[src/rtl/mean_controller.sv]
// Control FSM for the running-mean datapath: sequences clear, accumulate, divide and done.
// Define MEAN_CTRL_WATCHDOG_EN to build the ACC watchdog and the sticky ERR state.
module mean_controller #(
    parameter int DIV_CYCLES  = 1,
    parameter int ACC_TIMEOUT = 300
) (
    input  logic       clk,
    input  logic       rst,
    input  logic       start,
    input  logic       co,
    output logic       enReg,
    output logic       cnten,
    output logic       clear,
    output logic       endiv,
    output logic       busy,
    output logic       done,
    output logic       err,
    output logic [2:0] state_dbg
);

    // Handshake: start is a level request honoured only in IDLE/ERR; busy spans
    // CLEAR..DONE and done is a single-cycle pulse in the last busy cycle.
`ifdef MEAN_CTRL_WATCHDOG_EN
    typedef enum logic [2:0] {
        S_IDLE  = 3'd0,
        S_CLEAR = 3'd1,
        S_ACC   = 3'd2,
        S_DIV   = 3'd3,
        S_DONE  = 3'd4,
        S_ERR   = 3'd5
    } state_t;
`else
    typedef enum logic [2:0] {
        S_IDLE  = 3'd0,
        S_CLEAR = 3'd1,
        S_ACC   = 3'd2,
        S_DIV   = 3'd3,
        S_DONE  = 3'd4
    } state_t;
`endif

    localparam logic [3:0] DIV_LOAD = 4'(DIV_CYCLES - 1);

    state_t     state_q;
    state_t     state_d;
    logic [3:0] div_cnt;
    logic       div_last;

    assign div_last  = (div_cnt == 4'd0);
    assign state_dbg = state_q;

    always_ff @(posedge clk or posedge rst) begin
        if (rst) begin
            state_q <= S_IDLE;
            div_cnt <= 4'd0;
        end else begin
            state_q <= state_d;
            // Loaded on the ACC->DIV edge so the first DIV cycle already counts.
            if (state_q == S_ACC && co)
                div_cnt <= DIV_LOAD;
            else if (state_q == S_DIV && !div_last)
                div_cnt <= div_cnt - 4'd1;
        end
    end

`ifdef MEAN_CTRL_WATCHDOG_EN
    localparam logic [9:0] TIMEOUT_LAST = 10'(ACC_TIMEOUT - 1);

    logic [9:0] wd_cnt;
    logic       timeout;

    // wd_cnt holds (ACC cycle number - 1) while in ACC.
    always_ff @(posedge clk or posedge rst) begin
        if (rst)
            wd_cnt <= 10'd0;
        else if (state_q == S_CLEAR)
            wd_cnt <= 10'd0;
        else if (state_q == S_ACC && wd_cnt != 10'h3ff)
            wd_cnt <= wd_cnt + 10'd1;
    end

    assign timeout = (wd_cnt >= TIMEOUT_LAST);
`endif

    always_comb begin
        state_d = state_q;
        enReg   = 1'b0;
        cnten   = 1'b0;
        clear   = 1'b0;
        endiv   = 1'b0;
        busy    = 1'b0;
        done    = 1'b0;
        err     = 1'b0;
        case (state_q)
            S_IDLE: begin
                if (start)
                    state_d = S_CLEAR;
            end
            S_CLEAR: begin
                clear   = 1'b1;
                busy    = 1'b1;
                state_d = S_ACC;
            end
            S_ACC: begin
                enReg = 1'b1;
                cnten = 1'b1;
                busy  = 1'b1;
                // co beats a simultaneous timeout: the last sample is still valid.
                if (co)
                    state_d = S_DIV;
`ifdef MEAN_CTRL_WATCHDOG_EN
                else if (timeout)
                    state_d = S_ERR;
`endif
            end
            S_DIV: begin
                endiv = 1'b1;
                busy  = 1'b1;
                if (div_last)
                    state_d = S_DONE;
            end
            S_DONE: begin
                done    = 1'b1;
                busy    = 1'b1;
                state_d = S_IDLE;
            end
`ifdef MEAN_CTRL_WATCHDOG_EN
            S_ERR: begin
                err = 1'b1;
                if (start)
                    state_d = S_CLEAR;
            end
`endif
            default: state_d = S_IDLE;
        endcase
    end

endmodule

[config.mk]
export PLATFORM = ihp-sg13g2
export DESIGN_NAME = mean_controller
export DESIGN_NICKNAME = d
export VERILOG_FILES = /design/src/rtl/mean_controller.sv
export SDC_FILE = /design/constraint.sdc
export NUM_CORES = 1
export LEC_CHECK = 0
export ABC_AREA = 1
export BUFFER_PORTS_ARGS = -buffer_cell sg13g2_buf_4
export CORE_AREA = 18 18 81 84
export DETAILED_ROUTE_END_ITERATION = 10
export DIE_AREA = 0 0 99 102
export SETUP_SLACK_MARGIN = 0.02
export SLEW_MARGIN = 20
export SYNTH_ARGS = -nofsm -noshare
export SYNTH_HDL_FRONTEND = slang
export SYNTH_SLANG_ARGS = --single-unit
[constraint.sdc]
create_clock -name clk -period 0.8 [get_ports clk]
set_clock_uncertainty 0.15 [all_clocks]
set_input_delay 0.04 -clock clk [delete_from_list [all_inputs] [get_ports clk]]
set_output_delay 0.04 -clock clk [all_outputs]
set_load 0.05 [all_outputs]
==> results.toml, run 1 <==
[final_layout]
fin_area_sq_mm = 0.00140
stdcell_count = 93
antenna_cells = 0
final_util_pct = 34.8
syn2layout_area_growth_pct = 88.3
drive_gt1_share_pct = 49.5
nets = 98

[pwr]
p_leak_nw = 177
powerDensity_mw_per_mm2 = 1970
ir_drop_mv = 8.44

[synth]
synth-compound-area-share_pct = 3.67
yosysTopAreaCellShare_pct = 46.2
post_synth_and_or_nand_nor_area_fraction_pct = 37.4
synth.distinct_cells = 16
synth_comb_area_leader = "simple AND/OR/NAND/NOR gates"
yosys.area.top_type = "dfrbpq_1"
synth_area_sq_um = 742
synth_cells = 56
synth_most_common_cell = "nand2_1"
synth_nets = 60
synth_mux_area_share_pct = 0
avgSynthCellArea_sq_um = 13.3
synth_common_cells = "nand2_1, dfrbpq_1, nand3_1"
synthXorXnorAreaFrac_pct = 1.96
ys_seq_elements = 7
yosysSeqAreaShare_pct = 46.2
synth-main-ff-cell = "dfrbpq_1"
yosysWarnings = 1
synthTopCellsByArea = "dfrbpq_1, nand2_1, nand3_1, nand2_2, nor2_1"

[floorplanning]
die_area_sq_mm = 0.0101
n_tap_cell = 0
initial_utilization_pct = 18.5
die_h_um = 102
io_pins = 14
die_x_um = 99
fp-row-count = 17
core_area_sq_mm = 0.00401

[route]
first_iter_violations = 20
metal4WireLength_um = 7
postRouteAntennaNets = 0
wl_per_cell_um = 20.2
dr.max_layer_used = "Metal4"
metal3_wirelength_um = 665
first_pass_iters = 4
wl_metal2_um = 1210
drc = 0
routed-via-count = 436
wl_um = 1880
routed_via_density = 4.69

[timing]
max_slew_margin_pct = 92.3
grt_setup_unrepaired = "true"
finalCritPeriodShare_pct = 125
period_minus_slack_ns = 0.997
slew_violations = 0
worstMarginPinSlew_ns = 0.192
hold_violations = 1
hold_ws_ns = -0.0129
max_freq_ghz = 1.00
setup-violations-final = 13
fanout_violations = 0
finalWorstSetupSlack_ns = -0.197

[placed_design]
dpl_worst_slack_ns = -0.135
dpl-instance-area_sq_mm = 0.00106
place_congestion = 0.452
dpl.hpwl_um = 1280
place_inst = 83
io_buffer_count = 12

[outcome]
violations = "negative hold slack, negative setup slack"
outcome = "complete, but fails checks"

[global_route]
grt_pass1_vias = 476
grt_usage_pct = 2.76
antenna_found_initial = 0
grt_first_pass_wirelength_um = 2950
grt_max_degree = 8
overflow = 0

[clock_network]
cts_buffers = 3
clkLatencyLatePin_ns = 0.15
cts_root_buffer = "buf_2"
clock_path_buffers = 2
cts.sinks = 7
cts_tree = "done"
clkSlewWorstSetupHoldPaths_ns = 0.05
ctsHtreeMaxLevel = 1

[setup_path]
ff2ff_path_depth = 7
r2r_slack_ns = -0.16
worstSetupEndpointType = "output pin"
critical_path_class = "register to output pin"
arrival_ns = 0.81
timing.rr.end = "div_cnt[1]$_DFFE_PP0P_"
path_max_fanout = 4
cp.required_ns = 0.61
cp-start-kind = "register"
r2r_start = "state_dbg[2]$_DFFE_PP0P_"

[min_path]
holdPathEnd = "div_cnt[3]$_DFFE_PP0P_"
hold_path.class = "primary input to register"
min_path_cells = 4
worstHoldStart = "co"

[run]
drv_cap = 0
## cells in the final DEF, fill, tap and decap left out, drive strengths merged
cell,netlist,final
buf,2,38
xnor2,1,1
nand3,7,7
inv,9,10
tielo,1,1
o21ai,2,2
a21oi,1,1
nand2,17,17
nor3,1,1
dfrbpq,7,7
nand2b,2,2
nor2,6,6
## how the worst max path moves through the flow
stage	start	end	cells past startpoint
2_1_floorplan	state_dbg[1]$_DFFE_PP0P_	state_dbg[1]$_DFFE_PP0P_	6
3_3_place_gp	state_dbg[2]$_DFFE_PP0P_	div_cnt[1]$_DFFE_PP0P_	6
3_5_place_dp	state_dbg[2]$_DFFE_PP0P_	div_cnt[1]$_DFFE_PP0P_	6
4_1_cts	state_dbg[2]$_DFFE_PP0P_	busy	5
5_1_grt	state_dbg[1]$_DFFE_PP0P_	busy	4
6_report	state_dbg[1]$_DFFE_PP0P_	busy	4
## layer usage
layer	track usage (%)	vias to the layer above
Metal1	-	249
Metal2	7.15	183
Metal3	4.20	4
Metal4	0	0
Metal5	0	-
## power by group
| group | switching (mW) | internal [mW] |
|---|---|---|
| logic | 0.900 | 1.00 |
| registers | 0.0572 | 0.638 |
| clock network | 0.0837 | 0.0778 |
| total | 1.04 | 1.72 |
## state kept, by name, summed over array words and instances, names as in the netlist
| signal | count |
|---|---|
| div_cnt | 4 |
| state_dbg | 3 |
## cell type report
| type | count | area (sq um) |
|---|---|---|
| Clock buffer | 3 | 27.2 |
| Clock inverter | 1 | 5.44 |
| Fill cell | 269 | 2610 |
| Inverter | 9 | 68.9 |
| Multi-Input combinational cell | 37 | 357 |
| Sequential cell | 7 | 348 |
| Tie cell | 1 | 7.26 |
| Timing Repair Buffer | 35 | 582 |
## cell families after synthesis
group | count (synthesis)
AOI/OAI and AO/OA | 3
xor gates and xnor gates | 1
buffers and inverters | 11
DFF | 7
other | 1
and+or+nand+nor | 33
## timing repair
| item | 4_1_cts | 5_1_grt |
|---|---|---|
| hold endpoints to repair | 1 | 0 |
| endpoints found under the setup margin | 15 | 16 |
| pin swaps | 6 | 3 |
| gates resized for setup | 20 | 12 |
| setup buffers | 2 | 4 |
## through the flow
| step | power (mW) | TNS (ns) |
|---|---|---|
| after floorplan | 1.45 | -2.19 |
| after global placement | 1.88 | -0.786 |
| after detailed placement | 1.91 | -0.958 |
| after CTS | 2.46 | -1.44 |
| after global routing | 2.91 | -2.84 |
| final | 2.76 | -1.87 |
## critical path, cell delays in order (launching register included)
cell      delay [ns]
dfrbpq_2        0.20
buf_2           0.10
nor3_2          0.14
nand2b_1        0.12
buf_8           0.10
Power figures use the tool's default switching activity.
==> run 2, diff against run 1 <==
PLACE_DENSITY = 0.46   (was default)
==> run 2 against run 1 <==
Against the previous run:
- the flow still finishes with violations (negative hold slack, negative setup slack)
- cell count rose by 3.2%
- global-route usage fell by 0.15 points
- cell area rose by 0.13%
- maximum frequency rose by 3.5%
- largest power group unchanged
- sequential power rose by 1%
- wire length fell by 11%
- register-to-register slack improved by 0.03 ns
==> results.toml, run 2 (synthesis results as in run 1) <==
[outcome]
outcome = "complete, but fails checks"
violations = "negative hold slack, negative setup slack"

[setup_path]
path_max_fanout = 3
cpPeakStageDelay_ns = 0.21
path_cells = "nor2_2 -> nand2_2 -> buf_2 -> inv_4 -> buf_8 -> buf_16"
path_buf_inv = 4
cp-start-kind = "register"
arrival_ns = 0.77
cp.required_ns = 0.61
worstSetupEndpointType = "output pin"
cp_slowest_cell = "dfrbpq_2"
critical_path_class = "register to output pin"
path_delay_family = "buffers and inverters"

[timing]
finalCritPeriodShare_pct = 120
fanout_violations = 0
worstMarginPinSlew_ns = 0.208
hold_violations = 1
setup-violations-final = 13
period_minus_slack_ns = 0.963
max_slew_margin_pct = 91.7
max_freq_ghz = 1.04
slew_violations = 0
hold_ws_ns = -0.0180
grt_setup_unrepaired = "true"
finalWorstSetupSlack_ns = -0.163

[global_route]
overflow = 0
grt_usage_pct = 2.62
grt_max_degree = 8
busiest_layer = "Metal2"
grt_first_pass_wirelength_um = 2790
antenna_found_initial = 0
metal2_usage_pct = 6.54
metal3_usage_pct = 4.16
grt_pass1_vias = 435
use_metal4_pct = 0

[clock_network]
clock_path_buffers = 2
cts_root_buffer = "buf_2"
clkSlewWorstSetupHoldPaths_ns = 0.05
clkLatencyLatePin_ns = 0.15
cts_buffers = 3
cts_tree = "done"
cts.sinks = 7
ctsHtreeMaxLevel = 1

[min_path]
hold_path.class = "primary input to register"

[pwr]
ir_drop_mv = 7.20
p_leak_nw = 176
powerDensity_mw_per_mm2 = 1980

[route]
drc = 0
postRouteAntennaNets = 0
wl_um = 1680
routed_via_density = 4.43
first_iter_violations = 19
routed-via-count = 425
first_pass_iters = 4
wl_per_cell_um = 17.5

[floorplanning]
initial_utilization_pct = 18.5
die_h_um = 102
n_tap_cell = 0
die_x_um = 99
die_area_sq_mm = 0.0101
fp-row-count = 17
core_area_sq_mm = 0.00401
io_pins = 14

[final_layout]
syn2layout_area_growth_pct = 88.5
fill_cells = 273
final_common_cell = "buf_1"
largest_reg_flops = 4
antenna_cells = 0
seqCellArea_sq_um = 348
multiInputGateArea_sq_um = 348
nets = 101
stdcell_count = 96
top_register = "div_cnt"
layout_common_cells = "buf_1, buf_8, nand2_2"
drive_gt1_share_pct = 44.8

[placed_design]
place_inst = 83
io_buffer_count = 12
dpl.hpwl_um = 1270
dpl_worst_slack_ns = -0.117
place_congestion = 0.451

[run]
drv_cap = 0
-- run 2: cell types whose count changed in the layout (fill, tap and decap cells not counted), moves of 2 or more --
| cell | previous run | this run |
|---|---|---|
| nor2_2 | 4 | 1 |
| nand2_2 | 7 | 9 |
| buf_1 | 14 | 18 |
| nand2_1 | 10 | 8 |
| nor2_1 | 2 | 5 |
-- run 2: power breakdown --
part	total (mW)	internal, mW	switching (mW)
Combinational	1.90	1.03	0.867
Sequential	0.704	0.638	0.0661
Clock	0.160	0.0778	0.0821
Total	2.77	1.75	1.02
-- run 2: timing repair --
action / CTS / global route
cloned: 0 / 0
resized for setup: 21 / 7
endpoints found under the hold margin: 1 / 1
setup buffers: 7 / 2
pin swaps: 3 / 1
setup endpoints to repair: 15 / 15
-- run 2: final timing paths --
kind,start,endpoint,slack (ns),cells past startpoint
hold reg to reg,div_cnt[3]$_DFFE_PP0P_,div_cnt[3]$_DFFE_PP0P_,0.20,3
hold / removal,co,div_cnt[3]$_DFFE_PP0P_,-0.02,4
setup / recovery,state_dbg[0]$_DFFE_PP0P_,cnten,-0.16,6
setup reg to reg,state_dbg[2]$_DFFE_PP0P_,div_cnt[1]$_DFFE_PP0P_,-0.13,8
max in group asynchronous,rst,div_cnt[0]$_DFFE_PP0P_,0.37,2
min in group asynchronous,rst,state_dbg[2]$_DFFE_PP0P_,0.11,2
-- run 2: metal layers --
metal,wire (um),up-vias
Metal5,0,-
Metal4,4,0
Metal3,664,2
Metal1,-,258
Metal2,1010,165
-- run 2: cell type report --
cell class | instances | area share (%)
clock inverter | 1 | 0.389
tie | 1 | 0.519
multi-input combinational | 37 | 24.9
timing repair buffer | 38 | 42.4
sequential | 7 | 24.9
inverter | 9 | 4.93
clock buffer | 3 | 1.95
-- run 2: metrics by stage --
stage	area, sq um	util (%)	TNS, ns	hold WS (ns)	total power [mW]
2_1_floorplan	773	-	-2.19	0.0385	1.45
5_1_grt	1400	34.9	-2.63	-0.00275	2.94
3_5_place_dp	1060	26.3	-0.889	0.146	1.90
6_report	1400	34.9	-1.66	-0.0180	2.77
4_1_cts	1300	32.4	-1.70	-0.0165	2.55
3_3_place_gp	1060	26.3	-0.933	0.150	1.90
-- run 2: worst min-delay path, stage by stage --
cell,delay (ns)
buf_4,0.07
nand2_2,0.07
nand2_1,0.04
nor2_1,0.03
